`config.mk`:
```
export PLATFORM = asap7
export DESIGN_NAME = div_issue_queue
export DESIGN_NICKNAME = d
export VERILOG_FILES = /design/src/rtl/div_issue_queue.sv
export SDC_FILE = /design/constraint.sdc
export NUM_CORES = 1
export LEC_CHECK = 0
export BUFFER_PORTS_ARGS = -buffer_cell BUFx2_ASAP7_75t_R
export CAP_MARGIN = 30
export CORE_MARGIN = 1
export CORE_UTILIZATION = 60
export CORNER = BC
export DETAILED_ROUTE_END_ITERATION = 12
export PLACE_DENSITY = 0.82
export SLEW_MARGIN = 20
export SYNTH_ARGS = -nofsm -noshare
export SYNTH_HDL_FRONTEND = slang
export SYNTH_SLANG_ARGS = --single-unit
```
`constraint.sdc`:
```
# times in ps, capacitances in fF
create_clock -name clk -period 320 [get_ports clk]
set_input_delay 64 -clock clk [delete_from_list [all_inputs] [get_ports clk]]
set_output_delay 64 -clock clk [all_outputs]
set_load 5 [all_outputs]
```
`src/rtl/div_issue_queue.sv`:
```
// div_issue_queue
// Issue/writeback controller in front of the stage-3 divide unit.
// Buffers up to DEPTH divide/remainder micro-ops and issues them one at a
// time to the unit with a one-cycle start pulse. It then waits for the unit
// to finish and formats the result, applying W-form sign extension and the
// divide-by-zero bypass. The result is presented as a tagged writeback.
//
// Ports
//   clk, rst (async, active-low), flush   : clock, reset, pipeline kill
//   in_valid/in_ready, in_op1/op2/select/tag : dispatch side
//   div_op1/op2/select, div_start          : operands and start to the unit
//   div_ready, div_result                  : completion from the unit
//   wb_valid/wb_ready, wb_tag, wb_data     : stage-3 result bus
module div_issue_queue #(
    parameter int DEPTH = 4,
    parameter int TAG_W = 5
) (
    input  logic             clk,
    input  logic             rst,
    input  logic             flush,
    input  logic             in_valid,
    output logic             in_ready,
    input  logic [63:0]      in_op1,
    input  logic [63:0]      in_op2,
    input  logic [2:0]       in_select,
    input  logic [TAG_W-1:0] in_tag,
    output logic [63:0]      div_op1,
    output logic [63:0]      div_op2,
    output logic [2:0]       div_select,
    output logic             div_start,
    input  logic             div_ready,
    input  logic [63:0]      div_result,
    output logic             wb_valid,
    input  logic             wb_ready,
    output logic [TAG_W-1:0] wb_tag,
    output logic [63:0]      wb_data
);

    localparam int PTR_W = $clog2(DEPTH);
    localparam int CNT_W = PTR_W + 1;

    localparam logic [2:0] OP_DIV   = 3'd0;
    localparam logic [2:0] OP_DIVU  = 3'd1;
    localparam logic [2:0] OP_REM   = 3'd2;
    localparam logic [2:0] OP_REMU  = 3'd3;
    localparam logic [2:0] OP_DIVW  = 3'd4;
    localparam logic [2:0] OP_DIVUW = 3'd5;
    localparam logic [2:0] OP_REMW  = 3'd6;
    localparam logic [2:0] OP_REMUW = 3'd7;

    typedef enum logic [2:0] {
        S_IDLE    = 3'd0,
        S_START   = 3'd1,
        S_BUSY    = 3'd2,
        S_CAPTURE = 3'd3,
        S_WB      = 3'd4
    } state_e;

    function automatic logic sel_is_w(input logic [2:0] sel);
        logic w;
        case (sel)
            OP_DIVW, OP_DIVUW, OP_REMW, OP_REMUW: w = 1'b1;
            default:                              w = 1'b0;
        endcase
        return w;
    endfunction

    function automatic logic sel_is_rem(input logic [2:0] sel);
        logic r;
        case (sel)
            OP_REM, OP_REMU, OP_REMW, OP_REMUW: r = 1'b1;
            OP_DIV, OP_DIVU, OP_DIVW, OP_DIVUW: r = 1'b0;
            default:                            r = 1'b0;
        endcase
        return r;
    endfunction

    function automatic logic [63:0] sext32(input logic [31:0] x);
        return {{32{x[31]}}, x};
    endfunction

    // W ops only look at the low word of the divisor.
    function automatic logic divisor_zero(input logic [2:0] sel, input logic [63:0] op2);
        return sel_is_w(sel) ? (op2[31:0] == 32'd0) : (op2 == 64'd0);
    endfunction

    // Architectural result of a divide by zero: quotient is all ones, remainder is the dividend.
    function automatic logic [63:0] bypass_value(input logic [2:0] sel, input logic [63:0] op1);
        logic [63:0] v;
        if (!sel_is_rem(sel)) begin
            v = 64'hFFFF_FFFF_FFFF_FFFF;
        end else if (sel_is_w(sel)) begin
            v = sext32(op1[31:0]);
        end else begin
            v = op1;
        end
        return v;
    endfunction

    function automatic logic [63:0] format_result(input logic [2:0] sel, input logic [63:0] res);
        return sel_is_w(sel) ? sext32(res[31:0]) : res;
    endfunction

    // Queue storage and control
    logic [63:0]      fifo_op1_q [DEPTH];
    logic [63:0]      fifo_op2_q [DEPTH];
    logic [2:0]       fifo_sel_q [DEPTH];
    logic [TAG_W-1:0] fifo_tag_q [DEPTH];
    logic [PTR_W-1:0] wr_ptr_q, wr_ptr_d, rd_ptr_q, rd_ptr_d;
    logic [CNT_W-1:0] count_q, count_d;

    state_e           state_q, state_d;
    logic             discard_q, discard_d;
    logic [63:0]      iss_op1_q, iss_op1_d, iss_op2_q, iss_op2_d;
    logic [2:0]       iss_sel_q, iss_sel_d;
    logic [TAG_W-1:0] wb_tag_q, wb_tag_d;
    logic [63:0]      wb_data_q, wb_data_d;

    logic             in_ready_s, enq_s, pop_s, head_zero_s;
    logic             div_start_s, wb_valid_s;

    // Readiness comes from the registered count only, so a pop never frees a slot in the same cycle.
    assign in_ready_s  = (count_q != CNT_W'(DEPTH));
    assign enq_s       = in_valid && in_ready_s && !flush;
    assign pop_s       = (state_q == S_IDLE) && (count_q != CNT_W'(0)) && !flush;
    assign head_zero_s = divisor_zero(fifo_sel_q[rd_ptr_q], fifo_op2_q[rd_ptr_q]);

    // Queue entry storage
    always_ff @(posedge clk or negedge rst) begin
        if (!rst) begin
            for (int i = 0; i < DEPTH; i++) begin
                fifo_op1_q[i] <= 64'd0;
                fifo_op2_q[i] <= 64'd0;
                fifo_sel_q[i] <= 3'd0;
                fifo_tag_q[i] <= '0;
            end
        end else if (enq_s) begin
            fifo_op1_q[wr_ptr_q] <= in_op1;
            fifo_op2_q[wr_ptr_q] <= in_op2;
            fifo_sel_q[wr_ptr_q] <= in_select;
            fifo_tag_q[wr_ptr_q] <= in_tag;
        end
    end

    // Pointer and occupancy next state; flush empties the queue and drops any enqueue
    always_comb begin
        wr_ptr_d = wr_ptr_q;
        rd_ptr_d = rd_ptr_q;
        count_d  = count_q;
        if (flush) begin
            wr_ptr_d = '0;
            rd_ptr_d = '0;
            count_d  = '0;
        end else begin
            if (enq_s) begin
                wr_ptr_d = wr_ptr_q + PTR_W'(1);
            end else begin
                wr_ptr_d = wr_ptr_q;
            end
            if (pop_s) begin
                rd_ptr_d = rd_ptr_q + PTR_W'(1);
            end else begin
                rd_ptr_d = rd_ptr_q;
            end
            case ({enq_s, pop_s})
                2'b10:   count_d = count_q + CNT_W'(1);
                2'b01:   count_d = count_q - CNT_W'(1);
                default: count_d = count_q;
            endcase
        end
    end

    // FSM next state; a flush during BUSY must still wait for the unit to finish
    always_comb begin
        state_d   = state_q;
        discard_d = discard_q;
        if (flush) begin
            case (state_q)
                S_BUSY: begin
                    if (div_ready) begin
                        state_d   = S_IDLE;
                        discard_d = 1'b0;
                    end else begin
                        state_d   = S_BUSY;
                        discard_d = 1'b1;
                    end
                end
                default: begin
                    state_d   = S_IDLE;
                    discard_d = 1'b0;
                end
            endcase
        end else begin
            case (state_q)
                S_IDLE: begin
                    if (pop_s) begin
                        state_d = head_zero_s ? S_WB : S_START;
                    end else begin
                        state_d = S_IDLE;
                    end
                end
                S_START: state_d = S_BUSY;
                S_BUSY: begin
                    if (div_ready) begin
                        state_d   = discard_q ? S_IDLE : S_CAPTURE;
                        discard_d = 1'b0;
                    end else begin
                        state_d   = S_BUSY;
                    end
                end
                S_CAPTURE: state_d = S_WB;
                S_WB: begin
                    if (wb_ready) begin
                        state_d = S_IDLE;
                    end else begin
                        state_d = S_WB;
                    end
                end
                default: begin
                    state_d   = S_IDLE;
                    discard_d = 1'b0;
                end
            endcase
        end
    end

    // Issue and writeback register next state
    always_comb begin
        iss_op1_d = iss_op1_q;
        iss_op2_d = iss_op2_q;
        iss_sel_d = iss_sel_q;
        wb_tag_d  = wb_tag_q;
        wb_data_d = wb_data_q;
        if (pop_s) begin
            iss_op1_d = fifo_op1_q[rd_ptr_q];
            iss_op2_d = fifo_op2_q[rd_ptr_q];
            iss_sel_d = fifo_sel_q[rd_ptr_q];
            wb_tag_d  = fifo_tag_q[rd_ptr_q];
            if (head_zero_s) begin
                wb_data_d = bypass_value(fifo_sel_q[rd_ptr_q], fifo_op1_q[rd_ptr_q]);
            end else begin
                wb_data_d = wb_data_q;
            end
        end else if ((state_q == S_CAPTURE) && !flush) begin
            // The unit registered its result on the ready edge, so it is stable here.
            wb_data_d = format_result(iss_sel_q, div_result);
        end else begin
            wb_data_d = wb_data_q;
        end
    end

    // State, pointer and datapath registers
    always_ff @(posedge clk or negedge rst) begin
        if (!rst) begin
            state_q   <= S_IDLE;
            discard_q <= 1'b0;
            wr_ptr_q  <= '0;
            rd_ptr_q  <= '0;
            count_q   <= '0;
            iss_op1_q <= 64'd0;
            iss_op2_q <= 64'd0;
            iss_sel_q <= 3'd0;
            wb_tag_q  <= '0;
            wb_data_q <= 64'd0;
        end else begin
            state_q   <= state_d;
            discard_q <= discard_d;
            wr_ptr_q  <= wr_ptr_d;
            rd_ptr_q  <= rd_ptr_d;
            count_q   <= count_d;
            iss_op1_q <= iss_op1_d;
            iss_op2_q <= iss_op2_d;
            iss_sel_q <= iss_sel_d;
            wb_tag_q  <= wb_tag_d;
            wb_data_q <= wb_data_d;
        end
    end

    // FSM output decode from the registered state
    always_comb begin
        div_start_s = 1'b0;
        wb_valid_s  = 1'b0;
        case (state_q)
            S_START: div_start_s = 1'b1;
            S_WB:    wb_valid_s  = 1'b1;
            default: begin
                div_start_s = 1'b0;
                wb_valid_s  = 1'b0;
            end
        endcase
    end

    assign in_ready   = in_ready_s;
    assign div_op1    = iss_op1_q;
    assign div_op2    = iss_op2_q;
    assign div_select = iss_sel_q;
    assign div_start  = div_start_s;
    assign wb_valid   = wb_valid_s;
    assign wb_tag     = wb_tag_q;
    assign wb_data    = wb_data_q;

endmodule
```
==> results_dict.tcl, run 1 <==
set metrics [dict create \
    status "finished, violations left" \
    violations "setup timing" \
    dr_wl_m4_mm 1.81 \
    hold_viol 0 \
    holdPathStages 2 \
    die_x_um 32.2 \
    yosysMostFrequentCell "DFFASRHQNx1" \
    drt-vias-per-instance 7.43 \
    grt_pass1_vias 33996 \
    grt-ovfl-total 0 \
    ys_ff_latch 755 \
    whs_ps 5.46 \
    wl_per_cell_um 2.39 \
    yosysUniqueCellTypes 29 \
    avgSynthCellArea_sq_um 0.143 \
    ff2ff_path_depth 11 \
    clock_latency_ps 76 \
    clk_pin_slew_ps 18 \
    wl_m3_mm 6.15 \
    slew_violations 0 \
    row_count 111 \
    arrival_ps 417 \
    dr.pass1.iters 4 \
    min_from "in_op2[51]" \
    power.total_uw 18400 \
    synth_flop_cell "DFFASRHQNx1" \
    cts_root_buf "BUFx8" \
    end_kind "register" \
    finClkSkew_ps 8.83 \
    crit_path_start "rd_ptr_q[0]$_DFFE_PN0P_" \
    synth_top_area_share_pct 52.4 \
    diodes 0 \
    grt_max_degree 132 \
    critPathMaxFanout 26 \
    timing.rr.end "wb_data[7]$_DFFE_PN0P_" \
    post-dp-hpwl_mm 8.73 \
    ff2ff_setup_slack_ps -32 \
    reg2reg_from "rd_ptr_q[0]$_DFFE_PN0P_" \
    ctsLongestPathBuffers 3 \
    syn-cell-area_sq_um 546 \
    ys_warn_count 1 \
    grt_pass1_wl_mm 19.0 \
    power.density_mw_per_mm2 29100 \
    fmax_mhz 2840 \
    num_vias 38721 \
    synth_common_cells "755 x DFFASRHQNx1, 696 x AO21x1, 556 x NOR2x1, 402 x INVx1, 266 x BUFx2" \
    final_cell_area_sq_um 633 \
    fin_nets 5113 \
    worstSetupStartpointType "register" \
    synth.area.top_cells "DFFASRHQNx1 52%, AO21x1 11%, NOR2x1 8.9%" \
    syn_inst 3810 \
    async_reset_ff_share_pct 100 \
    ys_seq_area_share_pct 52.4 \
    drt_wl_total_mm 12.5 \
    setup_viol 79 \
    hold_path.class "in2reg" \
    place_congestion 0.600 \
    rsz0062_at_grt "yes" \
    cts_made_buffers 39 \
    fin_crit_ps 352 \
    io_pins 409 \
    postCtsSetupBuffers 0 \
    crit_required_ps 385 \
    vdd_drop_max_mv 9.05 \
    place.port_buffers 408 \
    route.detailed.drc 0 \
    synth_top_area_cell "DFFASRHQNx1" \
    cts-htree-levels 2 \
    fillers 4555 \
    crit_type "reg2reg" \
    dieArea_sq_mm 0.00103 \
    stdcell_count 5213 \
    post-route-period-util_pct 110 \
    p_leak_uw 0.314 \
    placed_cell_area_sq_um 612 \
    holdPathEnd "fifo_op2_q[179]$_DFFE_PN0P_" \
    die_height_um 32.2 \
    drive_above_1_share_pct 26.1 \
    grt_use_total_pct 14.1 \
    core_area_sq_um 903 \
    ant_nets 0 \
    max_slew_margin_pct 16.3 \
    start_util_pct 60.4 \
    dp.cells 5092 \
    area_growth_pct 16.0 \
    wl_m2_mm 4.03 \
    numClockSinks 755 \
    drv_cap 0 \
    cts_tree "done" \
    setup_slack_ps -32.2 \
    worst_pin_slew_ps 268 \
    drt_iter0_drc 1189 \
]
[layer usage]
layer,vias up,track usage [%],part of all wire [%]
M1,13872,-,-
M2,21264,34.5,32
M3,3221,28.7,49
M4,360,3.48,15
M5,4,3.21,3.8
M6,0,0,0.016
M7,-,0,0
[area by class of cell]
class / instances / area, sq um / area share [%]
Clock buffer: 59 / 15.8 / 2.50
Clock inverter: 10 / 0.875 / 0.138
Inverter: 403 / 17.7 / 2.79
Multi-Input combinational cell: 2368 / 221 / 35.0
Sequential cell: 755 / 286 / 45.2
Tap cell: 278 / 8.11 / 1.28
Tie cell: 755 / 33.0 / 5.22
Timing Repair Buffer: 585 / 49.9 / 7.89
[worst max-delay path: stages, from the launching register on]
cell and delay [ps]:
DFFASRHQNx1 49, BUFx6f 20, BUFx6f 23, NAND2x1 7, OA211x2 27, OR4x1 28
OR5x1 33, OR4x1 35, AO211x2 25, BUFx3 23, BUFx6f 19, AO32x1 31
[flip-flops by register name, indices dropped and copies added, names as in the netlist, 3 cells and up]
name,flops
state_q,3
fifo_tag_q,20
div_op1,64
wb_data,64
count_q,3
fifo_op1_q,256
div_op2,64
div_select,3
fifo_op2_q,256
fifo_sel_q,12
wb_tag,5
[through the flow]
stage                     TNS, ps  util, %  setup slack, ps
after CTS                   -1023     70.0            -19.0
after global placement       -732     67.8            -14.5
after detailed placement     -863     67.8            -16.0
after floorplan                 0        -             17.9
after global routing        -2107     70.1            -36.4
final                       -1931     70.1            -32.2
[worst max path at each step]
stage / endpoint / slack (ps) / depth (start not counted)
floorplan: wb_data[34]$_DFFE_PN0P_ / 18 / 10
global placement: wb_data[7]$_DFFE_PN0P_ / -15 / 11
detailed placement: wb_data[22]$_DFFE_PN0P_ / -16 / 11
CTS: wb_data[61]$_DFFE_PN0P_ / -19 / 11
global route: wb_data[0]$_DFFE_PN0P_ / -36 / 11
finish: wb_data[7]$_DFFE_PN0P_ / -32 / 11
[cells by family (layout without fill, tap and decap cells)]
| family | Yosys count | count (layout) | share of synthesized area, % |
|---|---|---|---|
| XOR/XNOR | 3 | 3 | 0.0881 |
| AND/OR/NAND/NOR | 1184 | 1184 | 19.1 |
| AO/OA/AOI/OAI | 1181 | 1181 | 21.3 |
| other | 1 | 755 | 0.00801 |
| flip-flops | 755 | 755 | 52.4 |
| buffers and inverters | 686 | 1057 | 7.10 |
[power breakdown]
part / total (uW) / internal [uW] / switching, uW
sequential: 7400 / 6150 / 1250
clock: 2640 / 1410 / 1240
combinational: 8370 / 4180 / 4200
total: 18400 / 11700 / 6690
[what timing repair did]
action / in CTS / in global routing
pin swaps: 2 / 1
endpoints found under the setup margin: 65 / 69
cloned: 0 / 2
resized for setup: 2 / 2
hold endpoints to repair: 154 / 3
hold buffers: 47 / 2
[layout by cell type, fill, tap and decap left out, drive strengths merged, types with 35 or more instances in the layout]
master / n
DFFASRHQN: 755
TIEHI: 755
AO21: 696
BUF: 644
NOR2: 556
INV: 413
NAND2: 198
OR2: 193
OA211: 191
OA21: 140
OR3: 94
AND2: 94
OAI21: 84
AO32: 35
No activity file was read; power rests on OpenSTA's default activity.
==> inputs of run 2 (changes only) <==
Settings changed: GPL_TIMING_DRIVEN set to 0.
==> results_dict.tcl, run 2 (synthesized netlist as in run 1, its figures left out) <==
set metrics [dict create \
    p_sw_share_pct 37.0 \
    post-dp-hpwl_mm 11.0 \
    slew_violations 0 \
    grt_use_total_pct 17.2 \
    critPathMaxFanout 10 \
    worst_pin_slew_ps 285 \
    diodes 0 \
    min_from "in_op2[30]" \
    drv_cap 0 \
    place.port_buffers 407 \
    fillers 4749 \
    combPwrFrac_pct 46.7 \
    pwr-share-clk_pct 14.0 \
    area_growth_pct 18.1 \
    wl_m2_mm 4.33 \
    ant_nets 0 \
    crit_required_ps 378 \
    drt_wl_total_mm 15.3 \
    intPower_uw 11800 \
    setup_viol 65 \
    grt_pass1_wl_mm 22.0 \
    wl_m3_mm 7.24 \
    reg2reg_from "rd_ptr_q[0]$_DFFE_PN0P_" \
    setup_slack_ps -43.8 \
    power.density_mw_per_mm2 29100 \
    place_congestion 0.623 \
    fin_nets 5289 \
    vdd_drop_max_mv 9.57 \
    core_area_sq_um 903 \
    fin_crit_ps 364 \
    wl_per_cell_um 2.83 \
    rsz0062_at_grt "yes" \
    post-route-period-util_pct 114 \
    grt_max_degree 96 \
    cts_tree "done" \
    drt_iter0_drc 1105 \
    p_switching_uw 6940 \
    ctsLongestPathBuffers 3 \
    drt-vias-per-instance 7.75 \
    num_vias 41756 \
    seqPwrFrac_pct 39.3 \
    max_slew_margin_pct 11.1 \
    die_height_um 32.2 \
    grt_pass1_vias 36586 \
    crit_type "reg2reg" \
    io_pins 409 \
    status "finished, violations left" \
    cts-htree-levels 2 \
    dieArea_sq_mm 0.00103 \
    clock_latency_ps 78 \
    start_util_pct 60.4 \
    clk_pin_slew_ps 17 \
    preCtsSetupSlack_ps -60.9 \
    arrival_ps 421 \
    reg_top3 "fifo_op1_q: 256 flops, fifo_op2_q: 256 flops" \
    dr.pass1.iters 7 \
    drive_above_1_share_pct 28.5 \
    route.detailed.drc 0 \
    power.total_uw 18700 \
    fmax_mhz 2750 \
    row_count 111 \
    p_leak_uw 0.324 \
    cts_root_buf "BUFx8" \
    violations "setup timing" \
    finClkSkew_ps 10.1 \
    grt-ovfl-total 0 \
    layout_common_cells "755 x DFFASRHQNx1, 755 x TIEHIx1, 696 x AO21x1" \
    cts_made_buffers 39 \
    end_kind "register" \
    dr_wl_m4_mm 3.06 \
    worstSetupStartpointType "register" \
    hold_path.class "in2reg" \
    die_x_um 32.2 \
    whs_ps 3.39 \
    numClockSinks 755 \
    hold_viol 0 \
    crit_path_start "rd_ptr_q[0]$_DFFE_PN0P_" \
]
[run 2: cell count changes in the layout (fill, tap and decap cells not counted), moves of 7 or more]
cell and change:
BUFx12f +7, BUFx16f +8, BUFx2 +222, BUFx3 -34, BUFx4f +11, BUFx6f -33
[run 2: final cells by class]
type	instances	area (sq um)	area share (%)
sequential	755	286	44.4
multi-input combinational	2370	221	34.3
timing repair buffer	475	37.6	5.83
tie	755	33.0	5.12
buffer	283	24.4	3.79
inverter	403	17.7	2.75
clock buffer	61	15.7	2.44
tap	278	8.11	1.26
clock inverter	7	0.525	0.0814
timing repair inverter	1	0.0437	0.00679
[run 2: timing repair]
item | in CTS | in global routing
setup endpoints to repair | 106 | 94
hold buffers | 35 | 6
hold endpoints to repair | 101 | 11
cloned | 7 | 8
setup buffers | 6 | 0
pin swaps | 19 | 2
resized for setup | 100 | 22
[run 2: per-layer routing]
metal / vias to the layer above / track usage (%) / share of wire (%)
M5: 21 / 4.21 / 4.1
M4: 516 / 7.34 / 20
M1: 14227 / - / -
M6: 0 / 0.0717 / 0.12
M3: 4415 / 34.2 / 47
M2: 22577 / 39.7 / 28
M7: - / 0 / 0
[run 2: metrics by stage]
| stage | instances | cell area [sq um] | TNS [ps] | utilization, % |
|---|---|---|---|---|
| floorplan | 4564 | 579 | 0 | - |
| global placement | 5249 | 617 | -524432 | 68.3 |
| detailed placement | 5258 | 620 | -4148 | 68.6 |
| CTS | 5374 | 643 | -1741 | 71.2 |
| global route | 5388 | 644 | -2575 | 71.4 |
| finish | 5388 | 644 | -2517 | 71.4 |
[run 2: power groups by stage]
stage	registers [uW]	logic [uW]	clock network, uW
finish	7370	8750	2620
global route	7450	9030	2700
CTS	7360	8630	2600
detailed placement	7430	8480	0
global placement	7620	8370	0
floorplan	7300	6880	0
[run 2: worst paths after layout]
check	end	slack [ps]	cells past startpoint
setup reg to reg	wb_data[7]$_DFFE_PN0P_	-44	12
hold / removal	fifo_op2_q[222]$_DFFE_PN0P_	3	2
max in group asynchronous	fifo_op2_q[20]$_DFFE_PN0P_	64	6
hold reg to reg	fifo_op1_q[156]$_DFFE_PN0P_	49	2
min in group asynchronous	fifo_op1_q[208]$_DFFE_PN0P_	17	3
setup / recovery	wb_data[7]$_DFFE_PN0P_	-44	12
[run 2: critical path: stages, from the launching register on]
cell and delay [ps]:
DFFASRHQNx1 44, BUFx6f 20, BUFx6f 20, BUFx4f 23
OA211x2 27, OR4x1 29, OR5x1 33, OR4x2 39
AO211x2 31, BUFx6f 18, OAI21x1 10, BUFx3 23
AO32x1 19
